<file path="src/rtl/fix_pkg.sv">
// Shared FIX encoder definitions: delimiter bytes, BeginString sequence,
// encoder state encoding and a small binary-to-BCD helper.
package fix_pkg;

    localparam logic [7:0] SOH  = 8'h01;
    localparam logic [7:0] EQ   = 8'h3D;
    localparam logic [7:0] PIPE = 8'h7C;

    // "8=FIX.4.2"
    localparam int BEGIN_LEN = 9;
    localparam logic [7:0] BEGIN_STRING [BEGIN_LEN] =
        '{8'h38, 8'h3D, 8'h46, 8'h49, 8'h58, 8'h2E, 8'h34, 8'h2E, 8'h32};

    typedef enum logic [2:0] {
        IDLE, COLLECT, WRITE, LEN, HDR, BODY, TRL
    } enc_state_t;

    // Input must be 0..999; returns {hundreds, tens, ones}.
    function automatic logic [11:0] bin_to_bcd3(input logic [9:0] v);
        return {4'(v / 10'd100), 4'((v / 10'd10) % 10'd10), 4'(v % 10'd10)};
    endfunction

endpackage

</file>
<file path="src/rtl/fix_enc_body_buf.sv">
// Message body buffer: simple dual-port RAM, synchronous write and
// synchronous read (read data appears the cycle after the address).
module fix_enc_body_buf #(
    parameter int DEPTH = 256,
    parameter int AW    = 8
) (
    input  logic          clk,
    input  logic          we,
    input  logic [AW-1:0] waddr,
    input  logic [7:0]    wdata,
    input  logic [AW-1:0] raddr,
    output logic [7:0]    rdata
);

    logic [7:0] mem [DEPTH];

    always_ff @(posedge clk) begin
        if (we) begin
            mem[waddr] <= wdata;
        end
        rdata <= mem[raddr];
    end

endmodule

</file>
<file path="src/rtl/fix_msg_encoder.sv">
// FIX transmit serializer: buffers tag=value fields, then streams header,
// body and checksum trailer. FIX_ENC_PIPE_DELIM_EN selects '|' instead of SOH.
module fix_msg_encoder
    import fix_pkg::*;
#(
    parameter int BODY_DEPTH = 256,
    parameter int ADDR_WIDTH = 9
) (
    input  logic         clk,
    input  logic         rst,
    input  logic         field_valid_i,
    output logic         field_ready_o,
    input  logic [31:0]  tag_i,
    input  logic [2:0]   tag_len_i,
    input  logic [255:0] value_i,
    input  logic [5:0]   value_len_i,
    input  logic         field_last_i,
    output logic [7:0]   data_o,
    output logic         valid_o,
    input  logic         ready_i,
    output logic         start_of_message_o,
    output logic         end_of_message_o,
    output logic         busy_o,
    output logic         err_o,
    output logic [2:0]   state_o
);

`ifdef FIX_ENC_PIPE_DELIM_EN
    localparam logic [7:0] DELIM = PIPE;
`else
    localparam logic [7:0] DELIM = SOH;
`endif
    localparam int IW = $clog2(BODY_DEPTH);
    localparam logic [ADDR_WIDTH:0] DEPTH_W = (ADDR_WIDTH+1)'(BODY_DEPTH);

    enc_state_t state, state_nxt;
    logic [31:0]  tag_q;
    logic [2:0]   tag_len_q;
    logic [255:0] value_q;
    logic [5:0]   value_len_q;
    logic         last_q;
    logic [5:0]   wr_cnt, idx;
    logic [ADDR_WIDTH-1:0] body_len, rd_ptr, rd_ptr_nxt;
    logic [7:0]   cks, rd_data, wr_byte, hdr_byte, trl_byte, byte_nxt;
    logic [11:0]  len_bcd, cks_bcd;
    logic [1:0]   len_nd, dpos;
    logic [ADDR_WIDTH:0] need;
    logic accept, bad_field, overflow, abort, wr_en, wr_done, hdr_last, load_en;
    logic byte_vld, byte_sof, byte_eof, sof_q, eof_q, err_q;
    logic [5:0] tag_end, val_end;

    assign field_ready_o = (state == IDLE) || (state == COLLECT);
    assign accept    = field_valid_i & field_ready_o;
    assign bad_field = (tag_len_i == 3'd0) || (tag_len_i > 3'd4) ||
                       (value_len_i == 6'd0) || (value_len_i > 6'd32);
    assign need      = {1'b0, body_len} + (ADDR_WIDTH+1)'(tag_len_i) +
                       (ADDR_WIDTH+1)'(value_len_i) + (ADDR_WIDTH+1)'(2);
    assign overflow  = need > DEPTH_W;
    assign load_en   = !valid_o || ready_i;

    assign start_of_message_o = valid_o & ready_i & sof_q;
    assign end_of_message_o   = valid_o & ready_i & eof_q;
    assign busy_o  = (state != IDLE);
    assign err_o   = err_q;
    assign state_o = state;

    assign tag_end  = {3'b0, tag_len_q};
    assign val_end  = tag_end + value_len_q + 6'd1;
    assign wr_done  = (wr_cnt == val_end);
    assign hdr_last = (idx == 6'd12 + {4'b0, len_nd});
    // Length digits start at idx 12; 12 is a multiple of 4 so idx[1:0] aligns.
    assign dpos     = idx[1:0] + (2'd3 - len_nd);
    assign cks_bcd  = bin_to_bcd3({2'b0, cks});

    always_comb begin
        wr_byte = DELIM;
        if (wr_cnt < tag_end)       wr_byte = tag_q[31:24];
        else if (wr_cnt == tag_end) wr_byte = EQ;
        else if (wr_cnt < val_end)  wr_byte = value_q[255:248];
    end

    always_comb begin
        hdr_byte = DELIM;
        if (idx < 6'(BEGIN_LEN))   hdr_byte = BEGIN_STRING[idx[3:0]];
        else if (idx == 6'd10)     hdr_byte = 8'h39;
        else if (idx == 6'd11)     hdr_byte = EQ;
        else if (idx >= 6'd12 && !hdr_last) begin
            case (dpos)
                2'd0:    hdr_byte = {4'h3, len_bcd[11:8]};
                2'd1:    hdr_byte = {4'h3, len_bcd[7:4]};
                default: hdr_byte = {4'h3, len_bcd[3:0]};
            endcase
        end
    end

    always_comb begin
        case (idx)
            6'd0:    trl_byte = 8'h31;
            6'd1:    trl_byte = 8'h30;
            6'd2:    trl_byte = EQ;
            6'd3:    trl_byte = {4'h3, cks_bcd[11:8]};
            6'd4:    trl_byte = {4'h3, cks_bcd[7:4]};
            6'd5:    trl_byte = {4'h3, cks_bcd[3:0]};
            default: trl_byte = DELIM;
        endcase
    end

    always_comb begin
        state_nxt  = state;
        byte_nxt   = 8'h00;
        byte_vld   = 1'b0;
        byte_sof   = 1'b0;
        byte_eof   = 1'b0;
        wr_en      = 1'b0;
        abort      = 1'b0;
        rd_ptr_nxt = '0;
        case (state)
            IDLE, COLLECT: begin
                if (accept) begin
                    if (bad_field || overflow) begin
                        abort     = 1'b1;
                        state_nxt = IDLE;
                    end else begin
                        state_nxt = WRITE;
                    end
                end
            end
            WRITE: begin
                wr_en = 1'b1;
                if (wr_done) state_nxt = last_q ? LEN : COLLECT;
            end
            LEN: state_nxt = HDR;
            HDR: begin
                rd_ptr_nxt = rd_ptr;
                if (load_en) begin
                    byte_vld = 1'b1;
                    byte_sof = (idx == 6'd0);
                    byte_nxt = hdr_byte;
                    if (hdr_last) state_nxt = BODY;
                end
            end
            BODY: begin
                rd_ptr_nxt = rd_ptr;
                if (load_en) begin
                    byte_vld   = 1'b1;
                    byte_nxt   = rd_data;
                    rd_ptr_nxt = rd_ptr + ADDR_WIDTH'(1);
                    if (rd_ptr == body_len - ADDR_WIDTH'(1)) state_nxt = TRL;
                end
            end
            TRL: begin
                rd_ptr_nxt = rd_ptr;
                // idx 7: final delimiter loaded, wait until it is taken.
                if (idx == 6'd7) begin
                    if (load_en) state_nxt = IDLE;
                end else if (load_en) begin
                    byte_vld = 1'b1;
                    byte_eof = (idx == 6'd6);
                    byte_nxt = trl_byte;
                end
            end
            default: state_nxt = IDLE;
        endcase
    end

    always_ff @(posedge clk or posedge rst) begin
        if (rst) begin
            state <= IDLE;
            tag_q <= '0; tag_len_q <= '0; value_q <= '0; value_len_q <= '0;
            last_q <= 1'b0; wr_cnt <= '0; idx <= '0;
            body_len <= '0; rd_ptr <= '0; cks <= '0;
            len_bcd <= '0; len_nd <= 2'd1;
            data_o <= 8'h00; valid_o <= 1'b0;
            sof_q <= 1'b0; eof_q <= 1'b0; err_q <= 1'b0;
        end else begin
            state  <= state_nxt;
            rd_ptr <= rd_ptr_nxt;
            err_q  <= abort;
            if (accept && !abort) begin
                tag_q <= tag_i; tag_len_q <= tag_len_i;
                value_q <= value_i; value_len_q <= value_len_i;
                last_q <= field_last_i; wr_cnt <= '0;
            end
            if (abort) body_len <= '0;
            if (wr_en) begin
                body_len <= body_len + ADDR_WIDTH'(1);
                wr_cnt   <= wr_cnt + 6'd1;
                if (wr_cnt < tag_end) tag_q <= tag_q << 8;
                else if (wr_cnt > tag_end) value_q <= value_q << 8;
            end
            if (state == LEN) begin
                len_bcd <= bin_to_bcd3(10'(body_len));
                if (bin_to_bcd3(10'(body_len)) >= 12'h100)     len_nd <= 2'd3;
                else if (bin_to_bcd3(10'(body_len)) >= 12'h010) len_nd <= 2'd2;
                else                                            len_nd <= 2'd1;
            end
            if (byte_vld && (state == HDR || state == BODY)) cks <= cks + byte_nxt;
            if (byte_vld && state == HDR) idx <= hdr_last ? 6'd0 : idx + 6'd1;
            if (byte_vld && state == TRL) idx <= idx + 6'd1;
            if (state == TRL && state_nxt == IDLE) begin
                body_len <= '0; cks <= '0; idx <= '0;
            end
            if (load_en) begin
                valid_o <= byte_vld;
                if (byte_vld) begin
                    data_o <= byte_nxt;
                    sof_q  <= byte_sof;
                    eof_q  <= byte_eof;
                end
            end
        end
    end

    fix_enc_body_buf #(.DEPTH(BODY_DEPTH), .AW(IW)) u_buf (
        .clk   (clk),
        .we    (wr_en),
        .waddr (body_len[IW-1:0]),
        .wdata (wr_byte),
        .raddr (rd_ptr_nxt[IW-1:0]),
        .rdata (rd_data)
    );

endmodule

</file>
<file path="config.mk">
export PLATFORM = asap7
export DESIGN_NAME = fix_msg_encoder
export DESIGN_NICKNAME = d
export VERILOG_FILES = /design/src/rtl/fix_pkg.sv /design/src/rtl/fix_enc_body_buf.sv /design/src/rtl/fix_msg_encoder.sv
export SDC_FILE = /design/constraint.sdc
export NUM_CORES = 2
export LEC_CHECK = 0
export BUFFER_PORTS_ARGS = -buffer_cell BUFx2_ASAP7_75t_R
export CAP_MARGIN = 40
export CORE_ASPECT_RATIO = 2
export CORE_MARGIN = 2.5
export CORE_UTILIZATION = 30
export CORNER = TC
export CTS_CLUSTER_SIZE = 40
export DETAILED_ROUTE_END_ITERATION = 10
export GPL_ROUTABILITY_DRIVEN = 1
export PLACE_DENSITY_LB_ADDON = 0.3
export SLEW_MARGIN = 20
export SYNTH_ARGS = -nofsm -noshare
export SYNTH_HDL_FRONTEND = slang
export SYNTH_SLANG_ARGS = --single-unit
</file>
<file path="constraint.sdc">
# times in ps, capacitances in fF
create_clock -name clk -period 2420 [get_ports clk]
set_input_delay 363 -clock clk [delete_from_list [all_inputs] [get_ports clk]]
set_output_delay 363 -clock clk [all_outputs]
set_load 3 [all_outputs]
</file>
# Yosys cells after proc, flatten, opt, wreduce, memory -nomap -nowiden
# Memories as Yosys holds them, arrays and structs flattened. A register that Yosys moved wholly into a read port is not among the register bits.
# Index checks and enable logic that the tools add are counted.
[classes]
n_addsub = 14
n_div = 8
magnitude_cmp = 11
n_eq_ne = 21
n_mux = 61
bitwise_logic = 6
n_reduce_logical = 32
[ops]
columns = ["op", "n"]
rows = [
  ["256-bit two-way mux", 4],
  ["32-bit two-way mux", 3],
  ["8-bit two-way mux", 12],
  ["6-bit two-way mux", 9],
  ["9-bit two-way mux", 4],
  ["6-bit one-hot mux with 6 select lines", 1],
  ["6-bit by 3-bit == test with 1-bit output (second input constant)", 4],
  ["3-bit two-way mux", 8],
  ["8-bit one-hot mux with 3 select lines", 1],
  ["10-bit by 4-bit modulo with 10-bit output (second input constant)", 2],
  ["6-bit by 1-bit adder with 6-bit output (second input constant)", 3],
  ["9-bit by 1-bit adder with 9-bit output (second input constant)", 2],
  ["3-bit one-hot mux with 6 select lines", 1],
  ["9-bit one-hot mux with 2 select lines", 1],
  ["6-bit by 2-bit == test with 1-bit output (second input constant)", 2],
  ["6-bit by 4-bit == test with 1-bit output (second input constant)", 2],
  ["12-bit by 5-bit >= comparator with 1-bit output (second input constant)", 1],
  ["12-bit by 9-bit >= comparator with 1-bit output (second input constant)", 1],
  ["6-bit zero test", 2],
  ["1-bit two-way mux", 11],
  ["10-bit by 2-bit adder with 10-bit output (second input constant)", 1],
  ["10-bit by 6-bit adder with 10-bit output", 1],
  ["9-bit by 3-bit adder with 10-bit output", 1],
  ["8-bit by 4-bit divider with 10-bit output (second input constant)", 1],
  ["other kinds (45)", 75],
]
[totals]
regBits = 365
ram_bits = 2048
romBits = 128
in_bits = 302
output_inout_bits = 17
word_cells = 174
mem_count = 2
[mem_list]
columns = ["name", "depth", "word_bits", "read_ports", "rd_ports_with_merged_regs", "wr", "line_no", "rtl"]
rows = [
  ["u_buf.mem", 256, 8, 1, 1, 1, "fix_enc_body_buf.sv:15", "logic [7:0] mem [DEPTH];"],
  ["(name not given)", 16, 8, 1, 0, 0, "fix_msg_encoder.sv:84", "if (idx < 6'(BEGIN_LEN)) hdr_byte = BEGIN_STRING[idx[3:0]];"],
]

# Logic depth before layout (Yosys ltp)
[logic_depth]
depth_word = 14
ltp_mapped = 23

# By module
# A second synthesis with hierarchy kept.
[unflattened]
cells_unflattened = 13251
hier_area_um2 = 1719.726
[modules_own_cells]
columns = ["module", "instances", "cells_each", "area_per_inst_um2"]
rows = [
  ["fix_enc_body_buf", 1, 10960, 1384.736],
  ["fix_msg_encoder", 1, 2291, 334.990],
]

# Least setup slack after synthesis
# OpenSTA, ideal clock, no wires.
[synth_path]
path_kind = "input to register"
from = "input port value_len_i[0]"
to = "register tag_q[10]"
setup_ps = 25.8
arrival_ps = 975.5
required_ps = 2394.2
path_slack_ps = 1418.7
path_stages = 22
n_path_buf = 3
cell_sequence = "INVx1 -> FAx1 -> FAx1 -> FAx1 -> INVx1 -> FAx1 -> AND4x1 -> AO21x1 -> FAx1 -> INVx1 -> OR5x1 -> OR4x1 -> MAJx2 -> INVx1 -> AND4x1 -> BUFx2 -> AND2x2 -> BUFx2 -> BUFx2 -> NAND2x1 -> OA211x2 -> AOI21x1"
[synth_via]
elab_chain_len = 12
word_cells_on_any_way = 16
cone_classes = "add/sub (2); order compare (2); mux (6); reduce/logical (6)"
[synth_rtl]
columns = ["element", "line_no", "rtl"]
rows = [
  ["start, declared", "fix_msg_encoder.sv:16", "input logic [5:0] value_len_i,"],
  ["10-bit by 6-bit adder with 10-bit output / 6-bit zero test (equally long branches)", "fix_msg_encoder.sv:56, fix_msg_encoder.sv:55", ""],
  ["10-bit by 2-bit adder with 10-bit output / 1-bit logical OR (equally long branches)", "fix_msg_encoder.sv:57, fix_msg_encoder.sv:54", ""],
  ["10-bit by 9-bit greater-than comparator with 1-bit output / 1-bit logical OR (equally long branches)", "fix_msg_encoder.sv:58, fix_msg_encoder.sv:55", ""],
  ["1-bit logical OR *", "fix_msg_encoder.sv:120", "if (bad_field || overflow) begin"],
  ["1-bit two-way mux *", "fix_msg_encoder.sv:120", ""],
  ["1-bit two-way mux *", "fix_msg_encoder.sv:119", "if (accept) begin"],
  ["1-bit two-way mux *", "fix_msg_encoder.sv:117", "case (state)"],
  ["1-bit zero test *", "fix_msg_encoder.sv:179", "if (accept && !abort) begin"],
  ["1-bit logical AND *", "fix_msg_encoder.sv:179", ""],
  ["32-bit two-way mux *", "fix_msg_encoder.sv:179", ""],
  ["32-bit two-way mux", "fix_msg_encoder.sv:188", "if (wr_cnt < tag_end) tag_q <= tag_q << 8;"],
  ["32-bit two-way mux *", "fix_msg_encoder.sv:185", "if (wr_en) begin"],
  ["end signal, assigned", "fix_msg_encoder.sv:180", "tag_q <= tag_i; tag_len_q <= tag_len_i;"],
  ["end signal, assigned", "fix_msg_encoder.sv:188", ""],
  ["end, declared", "fix_msg_encoder.sv:37", "logic [31:0] tag_q;"],
]
# Mark *: on every way between the ends. The rest lies on a longest branch, timed or not.
# A chain may end at the register's enable or synchronous reset.

# Worst setup path in the final report
[layout_path]
from = "input port tag_len_i[0]"
to = "register value_q[94]"
[layout_via]
elab_chain_len = 14
word_cells_on_any_way = 19
cone_classes = "add/sub (3); order compare (2); mux (7); reduce/logical (7)"
[layout_rtl]
columns = ["element", "line_no", "rtl"]
rows = [
  ["start, declared", "fix_msg_encoder.sv:14", "input logic [2:0] tag_len_i,"],
  ["9-bit by 3-bit adder with 10-bit output (tied with other cells)", "fix_msg_encoder.sv:56", "assign need = {1'b0, body_len} + (ADDR_WIDTH+1)'(tag_len_i) +"],
  ["10-bit by 6-bit adder with 10-bit output / 1-bit logical OR (equally long branches)", "fix_msg_encoder.sv:56, fix_msg_encoder.sv:54", ""],
  ["10-bit by 2-bit adder with 10-bit output / 1-bit logical OR (equally long branches)", "fix_msg_encoder.sv:57, fix_msg_encoder.sv:54", ""],
  ["10-bit by 9-bit greater-than comparator with 1-bit output / 1-bit logical OR (equally long branches)", "fix_msg_encoder.sv:58, fix_msg_encoder.sv:55", ""],
  ["1-bit logical OR *", "fix_msg_encoder.sv:120", ""],
  ["1-bit two-way mux *", "fix_msg_encoder.sv:120", ""],
  ["1-bit two-way mux *", "fix_msg_encoder.sv:119", ""],
  ["1-bit two-way mux *", "fix_msg_encoder.sv:117", ""],
  ["1-bit zero test *", "fix_msg_encoder.sv:179", ""],
  ["1-bit logical AND *", "fix_msg_encoder.sv:179", ""],
  ["256-bit two-way mux *", "fix_msg_encoder.sv:179", ""],
  ["256-bit two-way mux", "fix_msg_encoder.sv:189", "else if (wr_cnt > tag_end) value_q <= value_q << 8;"],
  ["256-bit two-way mux", "fix_msg_encoder.sv:188", ""],
  ["256-bit two-way mux *", "fix_msg_encoder.sv:185", ""],
  ["end signal, assigned", "fix_msg_encoder.sv:181", "value_q <= value_i; value_len_q <= value_len_i;"],
  ["end signal, assigned", "fix_msg_encoder.sv:189", ""],
  ["end, declared", "fix_msg_encoder.sv:39", "logic [255:0] value_q;"],
]
# Marks and branches as above.

==> qor.yml <==
run_status:
  status: "complete, no violations"
layout:
  syn2layout_area_growth_pct: 5.31
  nets: 13671
  final_common_cell: "AO21x1"
  final_cell_mix: "2786 x AO21x1, 2056 x DFFHQNx1, 1616 x NAND2x1"
  diodes: 0
  drive_gt1_share_pct: 31.0
setup_path:
  crit_path_start_kind: "input port"
  worst-path-buf-inv: 8
  critical_path.startpoint: "tag_len_i[0]"
  cp_cell_sequence: "BUFx2, INVx1, FAx1, FAx1, FAx1, INVx1, FAx1, AND4x1, AO21x1, FAx1, INVx1, OR5x1, OR4x1, MAJx2, INVx1, AND4x1, AND2x2, BUFx6f, BUFx6f, BUFx6f, NAND2x1, OA211x2, AOI21x1"
  rr_startpoint: "body_len[1]"
  timing.rr.end: "value_q[94]"
  rrSetupSlack_ps: 1257
  cp_common_cell: "FAx1"
  cp_slowest_cell: "BUFx6f"
  cp_slowest_stage_delay_ps: 77
  cp-end-kind: "flop"
  crit_required_ps: 2529
  cp.arrival_ps: 1363
  worstRegToRegCells: 21
  cpLargestDelayFamily: "buffers and inverters"
  critPathMaxFanout: 93
  crit_type: "in -> reg"
drt:
  routed_wl_microns: 49400
  drtPass1Iterations: 4
  drc: 0
  wl_per_cell_microns: 3.37
  vias_per_cell: 8.22
  vias: 120401
  ant_nets: 0
  drtIter0Drc: 2365
timing:
  post-route-min-period_ps: 1255
  relSlewSlack_pct: 13.3
  timing.fmax_mhz: 797
  rsz0062_at_grt: "false"
  setup_violations: 0
  hold_violations: 0
  setup_tns_ps: 0
  tightest_slew_ps: 277
  finalMaxSlewViolations: 0
  skew_ps: 19.2
  period_share_pct: 51.8
global_routing:
  use_m4_pct: 1.18
  use_m2_pct: 16.3
  grt_busiest_layer: "M3"
  grt_max_degree: 171
  grt_pass1_wl_microns: 69600
  grt_remaining_overflow: 0
  grt_usage_pct: 8.53
  grt_util_m3_pct: 21.6
  grt_pass1_vias: 105850
power:
  power.total_uw: 3940
  leakage_uw: 1.90
  power.density_nw_per_um2: 2150
  ir_drop_mv: 1.36
cts:
  cts-htree-levels: 3
  postCtsSetupBuffers: 0
  path_clk_slew_ps: 19
  cts_tree: "built"
  cts_hold_buf: 0
  worstSkewPairLatency_ps: 145
  cts_root_buf: "BUFx24"
  cts_sinks: 2420
  numCtsBuffers: 120
  cts_max_path_buffers: 4
  cts-resized-gates: 0
synth:
  synth_area_per_cell_sq_um: 0.130
  async_flop_share_pct: 15.0
  synth_top_area_share_pct: 34.5
  synth_cell_type_count: 59
  ys_ff_latch: 2420
  synthTopCellsByArea: "DFFHQNx1 34%, AO21x1 14%, NAND2x1 8.1%"
  yosysTopAreaCell: "DFFHQNx1"
  synth_flop_cell: "DFFHQNx1"
  synth_area_sq_um: 1740
  ys_seq_area_share_pct: 42.4
  netlist_instances: 13432
  yosys_warnings: 1
hold_path:
  min_from: "tag_q[15]"
  min_to: "tag_q[23]"
  hold_depth: 1
  hp-class: "reg -> reg"
floorplan:
  core_sq_um: 5780
  start_util_pct: 30.1
  die_width_microns: 58.8
  rows: 398
  dieArea_sq_um: 6630
  io_pins: 319
  die_h_microns: 113
placed_design:
  dpl.hpwl_microns: 32500
  placement.io_buffers: 318
  gp_congestion: 0.564
job:
  drv_cap: 0
[stage by stage]
step	setup WS (ps)	hold slack [ps]	utilization, %	cells	instance area [sq um]
2_1_floorplan	677	54.8	-	13795	1760
6_report	1165	47.5	31.7	14656	1830
4_1_cts	1259	45.2	31.6	14641	1830
3_3_place_gp	1069	56.5	30.3	14409	1750
5_1_grt	1156	46.1	31.7	14656	1830
3_5_place_dp	1084	56.7	30.4	14418	1760
[cell type report]
type                            instances  area, sq um
Clock buffer                          167         63.4
Clock inverter                         56         6.85
Fill cell                           25991         3950
Inverter                              116         5.88
Multi-Input combinational cell       9812          916
Sequential cell                      2420          738
Tap cell                             1196         34.9
Tie cell                              364         15.9
Timing Repair Buffer                  525         51.3
[layer usage]
| metal | routed length (microns) | vias to the layer above |
|---|---|---|
| M1 | - | 44970 |
| M2 | 16600 | 70122 |
| M3 | 28900 | 4872 |
| M4 | 2810 | 435 |
| M5 | 1090 | 2 |
| M6 | 0 | 0 |
| M7 | 0 | - |
[cells in the mapped netlist, drive strengths merged, types with 2 or more instances]
master     number
AND2         1419
AND3          200
AND4           20
AND5            6
AO21         2788
AO211           3
AO22            2
AO221           7
AO32           18
AOI21         290
AOI211         13
AOI22           7
AOI221          2
BUF          1083
DFFASRHQN     364
DFFHQN       2056
FA             10
INV           116
MAJ            10
NAND2        1617
NOR2         1075
NOR3            3
OA21         1352
OA211         485
OA22           44
OA31            9
OAI21          39
OAI22           9
OR2            34
OR3           279
OR4            14
OR5             6
XNOR2          30
XOR2           16
[worst max path at each step]
stage                   endpoint  slack [ps]  cells past startpoint
floorplan              len_nd[0]         677                      1
global placement    value_q[110]        1069                     23
detailed placement  value_q[111]        1084                     23
CTS                 value_q[118]        1259                     23
global route        value_q[111]        1156                     23
finish               value_q[94]        1165                     23
[kinds of logic after synthesis]
family	count (synthesis)	share of synthesized area [%]
AOI/OAI and AO/OA	5072	28.5
xor gates and xnor gates	46	0.424
adders and majority gates	20	0.193
buffers and inverters	1199	4.93
DFF	2420	42.4
other	1	0.00251
and+or+nand+nor	4674	23.6
[registers in the layout (all words and copies together), names as in the netlist]
name         flops
value_len_q      6
valid_o          1
len_bcd         11
cks              8
data_o           8
sof_q            1
wr_cnt           6
body_len         9
eof_q            1
u_buf.rdata      8
tag_len_q        3
len_nd           2
u_buf.mem     2048
idx              6
err_o            1
tag_q           32
last_q           1
rd_ptr           9
state_o          3
value_q        256
[report_power, final]
part	leakage (uW)	internal [uW]	total (uW)	switching, uW
registers	0.502	1360	1470	109
clock network	0.109	603	1050	449
logic	1.29	426	1410	986
No activity file was read; power rests on OpenSTA's default activity.
